File: config.mk
export PLATFORM = asap7
export DESIGN_NAME = branch_redirect_unit
export DESIGN_NICKNAME = d
export VERILOG_FILES = /design/src/rtl/lc3b_types.sv /design/src/rtl/branch_cond_eval.sv /design/src/rtl/branch_redirect_unit.sv
export SDC_FILE = /design/constraint.sdc
export NUM_CORES = 1
export LEC_CHECK = 0
export BUFFER_PORTS_ARGS = -buffer_cell BUFx2_ASAP7_75t_R
export CAP_MARGIN = 20
export CELL_PAD_IN_SITES_DETAIL_PLACEMENT = 0
export CELL_PAD_IN_SITES_GLOBAL_PLACEMENT = 1
export CORE_ASPECT_RATIO = 1.75
export CORE_MARGIN = 1
export CORE_UTILIZATION = 37
export CORNER = WC
export CTS_CLUSTER_DIAMETER = 40
export CTS_CLUSTER_SIZE = 10
export DETAILED_ROUTE_END_ITERATION = 10
export PLACE_DENSITY = 0.95
export SLEW_MARGIN = 10
export SYNTH_ARGS = -nofsm -noshare
export SYNTH_HDL_FRONTEND = slang
export SYNTH_SLANG_ARGS = --single-unit
File: constraint.sdc
# times in ps, capacitances in fF
create_clock -name clk -period 780 [get_ports clk]
set_clock_uncertainty 15 [all_clocks]
set_input_delay 39 -clock clk [delete_from_list [all_inputs] [get_ports clk]]
set_output_delay 39 -clock clk [all_outputs]
set_load 1 [all_outputs]
File: src/rtl/lc3b_types.sv
// Shared LC-3b type definitions: opcodes, redirect-unit FSM states and
// trap vector address constants.
package lc3b_types;

  typedef enum logic [3:0] {
    op_br   = 4'b0000,
    op_add  = 4'b0001,
    op_ldb  = 4'b0010,
    op_stb  = 4'b0011,
    op_jsr  = 4'b0100,
    op_and  = 4'b0101,
    op_ldr  = 4'b0110,
    op_str  = 4'b0111,
    op_rti  = 4'b1000,
    op_not  = 4'b1001,
    op_ldi  = 4'b1010,
    op_sti  = 4'b1011,
    op_jmp  = 4'b1100,
    op_shf  = 4'b1101,
    op_lea  = 4'b1110,
    op_trap = 4'b1111
  } lc3b_opcode;

  typedef enum logic [1:0] {
    S_IDLE      = 2'b00,
    S_TRAP_READ = 2'b01,
    S_REDIRECT  = 2'b10
  } lc3b_redirect_state;

  // Trap vectors index a table of 16-bit words, so the byte offset is vect*2
  localparam int lc3b_trap_shift = 1;

endpackage

File: src/rtl/branch_cond_eval.sv
// Evaluates the LC-3b BR condition: taken when any requested condition
// (n, z, p) matches the current condition codes.
module branch_cond_eval (
  input  logic [2:0] nzp,
  input  logic [2:0] cc,
  output logic       taken
);

  assign taken = |(nzp & cc);

endmodule

File: src/rtl/branch_redirect_unit.sv
// MEM-stage control-flow resolution for the LC-3b pipeline: classifies
// BR/JMP/JSR/JSRR/TRAP, performs the trap vector read and drives the fetch
// redirect handshake.
// Optional build macro BRANCH_REDIRECT_STATS_EN adds saturating counters of
// taken and not-taken control-flow instructions.
module branch_redirect_unit
  import lc3b_types::*;
#(
  parameter logic [15:0] TRAP_BASE = 16'h0000
) (
  input  logic        clk,
  input  logic        reset,
  input  logic        stall,
  input  logic        valid_in,
  input  logic [3:0]  opcode,
  input  logic [2:0]  nzp,
  input  logic [2:0]  cc,
  input  logic [15:0] br_target,
  input  logic [15:0] reg_target,
  input  logic        jsr_imm,
  input  logic [7:0]  trapvect8,
  input  logic [15:0] trap_rdata,
  input  logic        trap_resp,
  input  logic        fetch_ready,
  output logic        branch_enable,
  output logic        is_j,
  output logic        is_jsr,
  output logic        is_trap,
  output logic        trap_read,
  output logic [15:0] trap_addr,
  output logic        redirect_valid,
  output logic [15:0] redirect_pc,
  output logic        busy
`ifdef BRANCH_REDIRECT_STATS_EN
  ,
  output logic [15:0] taken_count,
  output logic [15:0] not_taken_count
`endif
);

  lc3b_redirect_state state;
  logic               br_taken;
  logic               detect;
  logic               is_br_op;
  logic               direct_redirect;
  logic [15:0]        sel_target;

  branch_cond_eval u_cond (
    .nzp   (nzp),
    .cc    (cc),
    .taken (br_taken)
  );

  // Classify the MEM-stage instruction and pick its redirect target
  always_comb begin
    detect          = (state == S_IDLE) && valid_in && !stall && !reset;
    is_br_op        = detect && (opcode == op_br);
    branch_enable   = is_br_op && br_taken;
    is_j            = detect && (opcode == op_jmp);
    is_jsr          = detect && (opcode == op_jsr);
    is_trap         = detect && (opcode == op_trap);
    direct_redirect = branch_enable || is_j || is_jsr;
    sel_target      = br_target;
    if (opcode == op_jmp) begin
      sel_target = reg_target;
    end else if (opcode == op_jsr) begin
      sel_target = jsr_imm ? br_target : reg_target;
    end
  end

  // Redirect FSM with registered handshake and status outputs
  always_ff @(posedge clk or posedge reset) begin
    if (reset) begin
      state          <= S_IDLE;
      trap_read      <= 1'b0;
      trap_addr      <= 16'h0000;
      redirect_valid <= 1'b0;
      redirect_pc    <= 16'h0000;
      busy           <= 1'b0;
    end else begin
      case (state)
        S_IDLE: begin
          if (direct_redirect) begin
            redirect_pc    <= sel_target;
            redirect_valid <= 1'b1;
            busy           <= 1'b1;
            state          <= S_REDIRECT;
          end else if (is_trap) begin
            trap_addr <= TRAP_BASE + ({8'h00, trapvect8} << lc3b_trap_shift);
            trap_read <= 1'b1;
            busy      <= 1'b1;
            state     <= S_TRAP_READ;
          end
        end
        S_TRAP_READ: begin
          if (trap_resp) begin
            redirect_pc    <= trap_rdata;
            trap_read      <= 1'b0;
            redirect_valid <= 1'b1;
            state          <= S_REDIRECT;
          end
        end
        S_REDIRECT: begin
          if (fetch_ready) begin
            redirect_valid <= 1'b0;
            busy           <= 1'b0;
            state          <= S_IDLE;
          end
        end
        default: begin
          trap_read      <= 1'b0;
          redirect_valid <= 1'b0;
          busy           <= 1'b0;
          state          <= S_IDLE;
        end
      endcase
    end
  end

`ifdef BRANCH_REDIRECT_STATS_EN
  // Saturating counts of taken (incl. JMP/JSR/TRAP) and not-taken resolutions
  always_ff @(posedge clk or posedge reset) begin
    if (reset) begin
      taken_count     <= 16'h0000;
      not_taken_count <= 16'h0000;
    end else begin
      if ((direct_redirect || is_trap) && (taken_count != 16'hFFFF)) begin
        taken_count <= taken_count + 16'h0001;
      end
      if (is_br_op && !br_taken && (not_taken_count != 16'hFFFF)) begin
        not_taken_count <= not_taken_count + 16'h0001;
      end
    end
  end
`endif

endmodule

==> run summary, run 1 <==
RSZ-0062 raised after global routing -> no
Fmax -> 1700 MHz
Final core utilization -> 53.5%
Via count -> 2515
Maximum root-to-sink buffer count -> 2
CTS tree -> built
CP Max Fanout -> 20
Clk slew on worst S/H paths -> 28 ps
Placed Instances -> 433
Cell Count, Final, Fillers Out -> 451
WP data arrival -> 644 ps
Worst Hold Class -> in2async
Setup Crit Path Kind -> reg2reg
Minimum clock period -> 589 ps
Violated checks -> negative hold slack
Area Overhead vs Synth -> 41.9%
Max-Cap Viols -> 0
Initial DRC count -> 56
Post-Synthesis Cells -> 230
# IOs -> 112
Core ar. -> 73.5 µm²
Final setup viols -> 0
DRC viols -> 0
DIE AREA -> 115 µm²
Total power -> 0.117 mW
Starting Density -> 37.7%
M4 WL -> 89 µm
Gpl congestion -> 0.524
Seq cells post-synth -> 29
Fraction of layout cells with a size suffix above 1 -> 43.1%
# nets final -> 440
Synth Warn # -> 1
Leading area contributor after synthesis -> DFFASRHQNx1
Commonest non-fill, non-tap cell in the layout -> BUFx2
Vias per cell -> 5.58
Max-slew headroom -> 29.6%
Total Neg Setup Slack -> 0 ps
Outcome -> finished with violations
Final Max Slew Viols -> 0
Routed len/inst -> 1.60 µm
WL final -> 722 µm
Total track usage -> 7.67%
Largest net degree at the start of global routing -> 30
PD cells -> 2970 nW/µm²
Clock Latency Late Sink -> 75 ps
GRT overflow -> 0
# fillers -> 445
FP Rows -> 42
Hold slack final -> -2.92 ps
First-pass GRT wire length -> 1100 µm
Worst Setup Start Kind -> flop
Tightest Pin Transition -> 225 ps
Hold Violations, Final -> 4
Leak Pwr -> 391 nW
H-tree levels -> 2
Setup Buffers After CTS -> 0
Drt pass-1 iters -> 4
Critical path data required time -> 835 ps
Worst IR drop on VDD -> 0.803 mV
Final HPWL DP -> 580 µm
CP Capture Type -> flop
Most frequent cells in the layout -> 117 x BUFx2, 53 x AND3x1, 34 x INVx1
Synth area leaders -> DFFASRHQNx1 40%, AND3x1 17%, AND2x2 6.0%
Post-Syn Area -> 27.7 µm²
Post-synth cell types -> 24
Post-DRT Antenna Nets -> 0
Final period utilization -> 75.6%
Port Buffers -> 103
Antenna Cells -> 0
Sequential cell area fraction in the yosys report -> 39.7%
Vias in the first global route -> 2519
M3 Wirelength -> 343 µm
CTS sink count -> 29
Final setup margin -> 191 ps
Die Y -> 13.4 µm
Die W -> 8.54 µm
Placement Setup Slack -> 195 ps
Number of buffers created by CTS -> 5
Top-area cell type share of the netlist area -> 39.7%
M2 Wirelength -> 217 µm
Avg Inst Size Synth -> 0.120 µm²
Clock Tree Root -> BUFx4
logic make-up after synthesis:
family	share of synthesized area [%]
compound gates	10.6
buf+inv	11.6
flops	39.7
other cells	0.316
simple gates	37.7
per-stage QoR:
step	instance area, µm²	hold slack [ps]
after floorplan	29.2	16.0
after global placement	37.7	46.5
after detailed placement	37.7	48.6
after CTS	39.3	0.0281
after global routing	39.3	3.54
final	39.3	-2.92
cell usage after synthesis:
cell type	instances
OR2x2	1
NOR2x1	2
TIEHIx1	1
OR4x1	16
AND3x4	1
INVx1	35
TIELOx1	1
AND4x1	2
AO21x1	10
BUFx2	18
OAI21x1	3
AO211x2	1
OR3x1	2
AND2x2	19
NAND2x1	19
OAI22x1	1
AOI21x1	1
BUFx4f	1
AND3x1	53
DFFASRHQNx1	29
OA21x2	9
BUFx3	3
AO222x2	1
OA211x2	1
worst paths after layout:
kind	startpoint	to	slack (ps)	cells past startpoint
worst min register to register	trap_read	trap_read	67	1
worst max register to register	state[0]	redirect_pc[3]	191	6
worst max-delay path	state[0]	redirect_pc[3]	191	6
worst min-delay path	reset	trap_addr[3]	-3	2
max in group asynchronous	reset	redirect_pc[0]	705	2
min in group clk	trapvect8[2]	trap_addr[3]	7	3
routing by layer:
| metal | track usage (%) | vias up | share of wire [%] |
|---|---|---|---|
| M7 | 0 | - | 0 |
| M6 | 0 | 0 | 0 |
| M5 | 5.04 | 0 | 10 |
| M4 | 3.28 | 65 | 12 |
| M3 | 15.1 | 197 | 48 |
| M2 | 14.4 | 1262 | 30 |
| M1 | - | 991 | - |
flip-flops by register name, indices dropped and copies added, names as in the netlist:
name            cells
busy                1
state               2
trap_read           1
redirect_pc        16
trap_addr           8
redirect_valid      1
repair_timing:
action                    CTS  global route
hold buffers               11             0
hold endpoints to repair   11             0
gates resized for setup     0             0
worst max-delay path: stages (launching register included):
cell and delay (ps):
DFFASRHQNx1 112, INVx1 112, AND3x1 79, OAI22x1 82
BUFx3 85, OR4x1 62, AND2x2 33
cell type report:
| type | instances | area [µm²] | area share [%] |
|---|---|---|---|
| Clock buffer | 7 | 0.758 | 1.93 |
| Inverter | 35 | 1.55 | 3.93 |
| Multi-Input combinational cell | 142 | 13.4 | 34.0 |
| Sequential cell | 29 | 11.0 | 28.0 |
| Tap cell | 84 | 2.45 | 6.24 |
| Tie cell | 37 | 1.62 | 4.12 |
| Timing Repair Buffer | 117 | 8.54 | 21.8 |
power breakdown:
part	switching [mW]	internal, mW
Sequential	0.00568	0.0434
Clock	0.0109	0.0133
Combinational	0.0174	0.0258
Power figures use the tool's default switching activity.
==> inputs of run 2 (changes only) <==
Settings changed: ABC_AREA set to 1, CORE_UTILIZATION 37 to 33, PLACE_DENSITY 0.95 to 0.9.
Clock period 780 ps to 525 ps, I/O delays scaled along.
==> run 2 against run 1 <==
Against the previous run:
- the run now ends clean
- largest power group is now combinational logic
- sequential share of layout area decreased by 5.2 points
- non-clock buffer count up 37
- largest cell class unchanged
- count of clock-buffer cells in the layout unchanged
- synthesized cell count rose by 20%
- setup slack got worse by 140 ps
==> run summary, run 2 <==
DRC viols -> 0 (unchanged)
Number of buffers created by CTS -> 5 (unchanged)
Final Max Slew Viols -> 0 (unchanged)
Maximum root-to-sink buffer count -> 2 (unchanged)
Final period utilization -> 89.4% (+14 points)
Port Buffers -> 103 (unchanged)
CTS tree -> built
Post-synth cell types -> 24 (unchanged)
Area Overhead vs Synth -> 43.4%
Total Neg Setup Slack -> 0 ps (unchanged)
Worst IR drop on VDD -> 0.850 mV (+5.8%)
Top-area cell type share of the netlist area -> 32.7% (-7.1 points)
Vias in the first global route -> 2806 (+11%)
CP Capture Type -> flop
CTS sink count -> 29 (unchanged)
Fraction of layout cells with a size suffix above 1 -> 42.4% (-0.67 points)
DIE AREA -> 148 µm² (+29%)
# nets final -> 526 (+20%)
Initial DRC count -> 25 (-55%)
Final HPWL DP -> 640 µm (+10%)
Number of flip-flops in the largest register -> 16 (unchanged)
Post-DRT Antenna Nets -> 0 (unchanged)
PD cells -> 4050 nW/µm² (+36%)
Largest net degree at the start of global routing -> 30 (unchanged)
Routed len/inst -> 1.32 µm (-17%)
Seq cells post-synth -> 29 (unchanged)
Synth area leaders -> DFFASRHQNx1 33%, OAI21x1 13%, NAND2x1 9.6%
CTS resizes -> 0 (unchanged)
Worst Hold Class -> in2reg
Leading area contributor after synthesis -> DFFASRHQNx1
Total track usage -> 6.38% (-1.3 points)
H-tree levels -> 2 (unchanged)
Commonest non-fill, non-tap cell in the layout -> BUFx2
Via count -> 2674 (+6.3%)
Fmax -> 2130 MHz (+26%)
Hold Violations, Final -> 0 (-4)
Leak Pwr -> 466 nW (+19%)
Vias per cell -> 4.85 (-13%)
# IOs -> 112 (unchanged)
Post-Syn Area -> 33.7 µm² (+22%)
Avg Inst Size Synth -> 0.121 µm² (+0.97%)
Most frequent cells after synthesis -> 53 x INVx1, 37 x NAND2x1, 37 x OAI21x1
Tightest Pin Transition -> 188 ps (-37.0 ps)
Post-Synthesis Cells -> 277 (+20%)
Core ar. -> 100 µm² (+36%)
Critical path data required time -> 558 ps (-277 ps)
Drt pass-1 iters -> 3 (-1)
Die Y -> 15.4 µm (+14%)
Antenna Cells -> 0 (unchanged)
Max-slew headroom -> 41.1% (+12 points)
GRT overflow -> 0 (unchanged)
First-pass GRT wire length -> 1180 µm (+7.4%)
Outcome -> finished clean
Cell area after layout -> 48.3 µm² (+23%)
FP Rows -> 49 (+17%)
Die W -> 9.63 µm (+13%)
WP data arrival -> 502 ps (-142 ps)
Clock Tree Root -> BUFx4
Biggest regs -> redirect_pc (16), trap_addr (8), state (2)
Clock Latency Late Sink -> 77 ps (about the same)
Ys flop type -> DFFASRHQNx1
Largest Register -> redirect_pc
RSZ-0062 raised after global routing -> no
Most frequent cells in the layout -> 151 x BUFx2, 53 x INVx1, 37 x NAND2x1, 37 x OAI21x1, 31 x NOR2x1
Final setup viols -> 0 (unchanged)
Synth Warn # -> 1 (unchanged)
Starting Density -> 33.6% (-4.0 points)
Gpl congestion -> 0.499 (-4.8%)
WL final -> 728 µm (+0.83%)
Most common cell in the netlist -> INVx1
CP Max Fanout -> 16 (-20%)
Clk slew on worst S/H paths -> 27 ps (about the same)
Setup Crit Path Kind -> reg2reg
Setup Buffers After CTS -> 0 (unchanged)
Sequential cell area fraction in the yosys report -> 32.7% (-7.1 points)
Minimum clock period -> 470 ps (-120 ps)
Max-Cap Viols -> 0 (unchanged)
Dpl cell area -> 44.4 µm² (+18%)
Async SR Flop Fraction -> 100% (unchanged)
Worst Setup Start Kind -> flop
run 2: what timing repair did:
action	in CTS	in global routing
hold buffers	42	0
setup endpoints to repair	0	0
hold endpoints to repair	24	0
run 2: worst paths after layout:
check                          startpoint              end  slack [ps]  cells after the start
hold / removal             reg_target[12]  redirect_pc[12]         0.7                      5
max in group asynchronous           reset   redirect_pc[9]         430                      3
hold reg to reg            redirect_valid   redirect_valid          71                      1
setup reg to reg                 state[1]   redirect_pc[7]          55                      9
min in group asynchronous           reset         state[0]          20                      3
setup / recovery                 state[1]   redirect_pc[7]          55                      9
run 2: metrics by stage:
step / util, % / hold slack, ps / instances / setup slack [ps] / power (mW)
2_1_floorplan: - / 21.9 / 312 / 78.2 / 0.128
3_3_place_gp: 44.4 / 47.9 / 502 / 85.0 / 0.156
3_5_place_dp: 44.4 / 48.5 / 502 / 77.8 / 0.157
4_1_cts: 48.3 / 0.0857 / 551 / 57.0 / 0.197
5_1_grt: 48.3 / 1.41 / 551 / 34.5 / 0.204
6_report: 48.3 / 0.686 / 551 / 55.5 / 0.195
run 2: final cells by class:
class	count	area [µm²]
fillers	552	51.8
clock buffers	7	0.758
repair buffers	154	11.4
well taps	98	2.86
tie cells	37	1.62
flip-flops and latches	29	11.0
inverters	55	2.43
multi-input cells	171	18.2
run 2: power breakdown:
part | internal [mW] | switching (mW) | leakage, nW
Combinational | 0.0421 | 0.0446 | 383
Clock | 0.0198 | 0.0160 | 12.5
Sequential | 0.0665 | 0.00604 | 70.9
run 2: critical path: stages (launching register included):
cell and delay (ps):
DFFASRHQNx1 119, INVx1 38, NOR2x1 41, INVx2 50
BUFx6f 56, NOR2x1 26, AOI21x1 19, BUFx2 29
NAND2x1 19, NAND2x2 24
run 2: logic make-up after synthesis:
| kind of cell | Yosys count | share of synthesized area, % |
|---|---|---|
| simple gates | 100 | 30.4 |
| buf+inv | 75 | 13.0 |
| compound gates | 71 | 23.7 |
| flops | 29 | 32.7 |
| other cells | 2 | 0.260 |
run 2: metal layers:
metal  wire length, µm  part of all wire, %  GRT usage [%]  up-vias
M7                   0                    0              0        -
M6                   0                    0              0        0
M3                 365                   50           13.6      141
M5                  94                   13           5.18        0
M4                  59                  8.1           2.08       69
M2                 209                   29           10.3     1322
M1                   -                    -              -     1142
==> inputs of run 3 (changes only) <==
Settings changed: REMOVE_ABC_BUFFERS set to 1.
==> run 3 against run 2 <==
Against the previous run:
- the flow now finishes with violations (negative hold slack)
- sequential power is essentially flat
- wire length grew 6.6%
- setup slack gained 3.7 ps
- global-route usage grew 0.51 points
- core utilization shrank 0.058 points
- critical path depth is the same
- non-clock buffer count shrank 4
- hold slack lost 4.2 ps
- sequential share of layout area is essentially flat
- power grew 5.5%
- first-iteration DRC count grew 40%
- critical path type unchanged
- critical endpoint is now redirect_pc[6]
- highest routed layer unchanged
==> run summary, run 3 (synthesized netlist as in run 2, its figures left out) <==
WP data arrival -> 498 ps (-4 ps)
Final core utilization -> 48.2% (-0.058 points)
Fmax -> 2150 MHz (+0.79%)
Max-Cap Viols -> 0 (unchanged)
Via count -> 2776 (+3.8%)
Clock share of power -> 22.7% (+4.4 points)
Setup Crit Path Kind -> reg2reg
Cell area after layout -> 48.2 µm² (-0.12%)
Final HPWL DP -> 650 µm (+1.6%)
Total Neg Setup Slack -> 0 ps (unchanged)
Die W -> 9.63 µm (unchanged)
H-tree levels -> 2 (unchanged)
CP Max Fanout -> 16 (unchanged)
Total power -> 0.206 mW (+5.5%)
# IOs -> 112 (unchanged)
Slowest stage delay, CP -> 118 ps (about the same)
Hold Violations, Final -> 13 (+13)
Leak Pwr -> 465 nW (-0.29%)
Number of flip-flops in the largest register -> 16 (unchanged)
Core ar. -> 100 µm² (unchanged)
Routed len/inst -> 1.42 µm (+7.2%)
Slowest cell on the critical path -> DFFASRHQNx1
Violated checks -> negative hold slack
Final period utilization -> 88.7% (-0.70 points)
Worst Setup Start Kind -> flop
Maximum root-to-sink buffer count -> 2 (unchanged)
Clock Tree Root -> BUFx4
GRT overflow -> 0 (unchanged)
DIE AREA -> 148 µm² (unchanged)
Internal Power -> 0.138 mW (+7.3%)
WL final -> 776 µm (+6.6%)
Initial DRC count -> 35 (+40%)
Total track usage -> 6.89% (+0.51 points)
Number of buffers created by CTS -> 5 (unchanged)
Final setup margin -> 59.2 ps (+3.68 ps)
Seq pwr share -> 35.2% (-2.0 points)
Reg area -> 11.0 µm² (unchanged)
Port Buffers -> 103 (unchanged)
FP Rows -> 49 (unchanged)
Tightest Pin Transition -> 137 ps (-51.8 ps)
DRC viols -> 0 (unchanged)
Multi-input gate area -> 18.2 µm² (unchanged)
Antenna Cells -> 0 (unchanged)
Worst path buffer plus inverter count -> 4 (unchanged)
Minimum clock period -> 466 ps (-3.68 ps)
Final setup viols -> 0 (unchanged)
Cell Count, Final, Fillers Out -> 548 (-0.54%)
Gpl congestion -> 0.518 (+3.8%)
Area Overhead vs Synth -> 43.2%
Biggest regs -> redirect_pc (16), trap_addr (8), state (2)
CP most frequent cell -> NOR2x1
# fillers -> 556 (+0.72%)
Vias in the first global route -> 2874 (+2.4%)
CTS tree -> built
Most frequent cells in the layout -> 145 x BUFx2, 53 x INVx1, 37 x NAND2x1, 37 x OAI21x1, 31 x NOR2x1
Dpl cell area -> 44.2 µm² (-0.49%)
CTS resizes -> 0 (unchanged)
CP Cell Sequence -> INVx1 > NOR2x1 > INVx2 > BUFx3 > NOR2x1 > AOI21x1 > BUFx2 > NAND2x1 > NAND2x2
Commonest non-fill, non-tap cell in the layout -> BUFx2
Final Max Slew Viols -> 0 (unchanged)
Starting Density -> 33.6% (unchanged)
Switching power -> 0.0679 mW (+2.0%)
Sw Share -> 32.9% (-1.1 points)
Largest net degree at the start of global routing -> 30 (unchanged)
Worst IR drop on VDD -> 1.28 mV (+50%)
Gate power share -> 42.1% (-2.4 points)
CTS sink count -> 29 (unchanged)
Drt pass-1 iters -> 2 (-1)
CP delay by family, top -> buffers and inverters
Post-DRT Antenna Nets -> 0 (unchanged)
PD cells -> 4280 nW/µm² (+5.6%)
Clk slew on worst S/H paths -> 29 ps (+2 ps)
Clock Latency Late Sink -> 76 ps (about the same)
Critical path data required time -> 557 ps (about the same)
Largest Register -> redirect_pc
Vias per cell -> 5.07 (+4.4%)
Placed Instances -> 500 (-0.40%)
Max-slew headroom -> 57.3% (+16 points)
# nets final -> 522 (-0.76%)
Outcome -> finished with violations
CP Capture Type -> flop
First-pass GRT wire length -> 1260 µm (+7.3%)
Fraction of layout cells with a size suffix above 1 -> 42.0% (-0.38 points)
Die Y -> 15.4 µm (unchanged)
RSZ-0062 raised after global routing -> no
Placement Setup Slack -> 78.7 ps (+0.916 ps)
Hold slack final -> -3.48 ps (-4.17 ps)
Worst Hold Class -> in2async
==> run 3: changes by cell type in the layout (fill, tap and decap cells not counted), sizes merged <==
cell,before,now
BUF,161,158
==> run 3: power by group through the flow <==
stage	sequential, mW	clock, mW	combinational [mW]
2_1_floorplan	0.0731	0	0.0536
3_3_place_gp	0.0736	0	0.0826
3_5_place_dp	0.0740	0	0.0834
4_1_cts	0.0728	0.0472	0.0880
5_1_grt	0.0735	0.0489	0.0923
6_report	0.0727	0.0467	0.0868
==> run 3: metal layers <==
metal | routed length, µm | track usage, %
M2 | 204 | 11.4
M3 | 430 | 15.9
M4 | 74 | 2.11
M5 | 67 | 3.76
M6 | 0 | 0
M7 | 0 | 0
==> run 3: worst register-to-register path: stages (launching register included) <==
cell and delay (ps):
DFFASRHQNx1 118, INVx1 36, NOR2x1 40, INVx2 29
BUFx3 66, NOR2x1 37, AOI21x1 22, BUFx2 31
NAND2x1 18, NAND2x2 25
==> run 3: path summary, 6_finish.rpt <==
path                                   end  depth (start not counted)      startpoint  slack (ps)
setup / recovery            redirect_pc[6]                          9        state[1]          59
hold / removal             redirect_pc[14]                          3           reset          -3
setup reg to reg            redirect_pc[6]                          9        state[1]          59
hold reg to reg             redirect_valid                          1  redirect_valid          71
max in group asynchronous   redirect_pc[9]                          3           reset         455
min in group clk            redirect_pc[2]                          5   reg_target[2]        -0.5
==> run 3: final cells by class <==
type | instances | area share, %
Timing Repair Buffer | 150 | 22.9
Sequential cell | 29 | 22.8
Inverter | 55 | 5.05
Tap cell | 98 | 5.93
Multi-Input combinational cell | 171 | 37.7
Tie cell | 37 | 3.36
Clock buffer | 8 | 2.21
==> run 3: timing repair <==
action	in CTS	in global routing
hold endpoints to repair	24	0
setup buffers	0	0
hold buffers	40	0
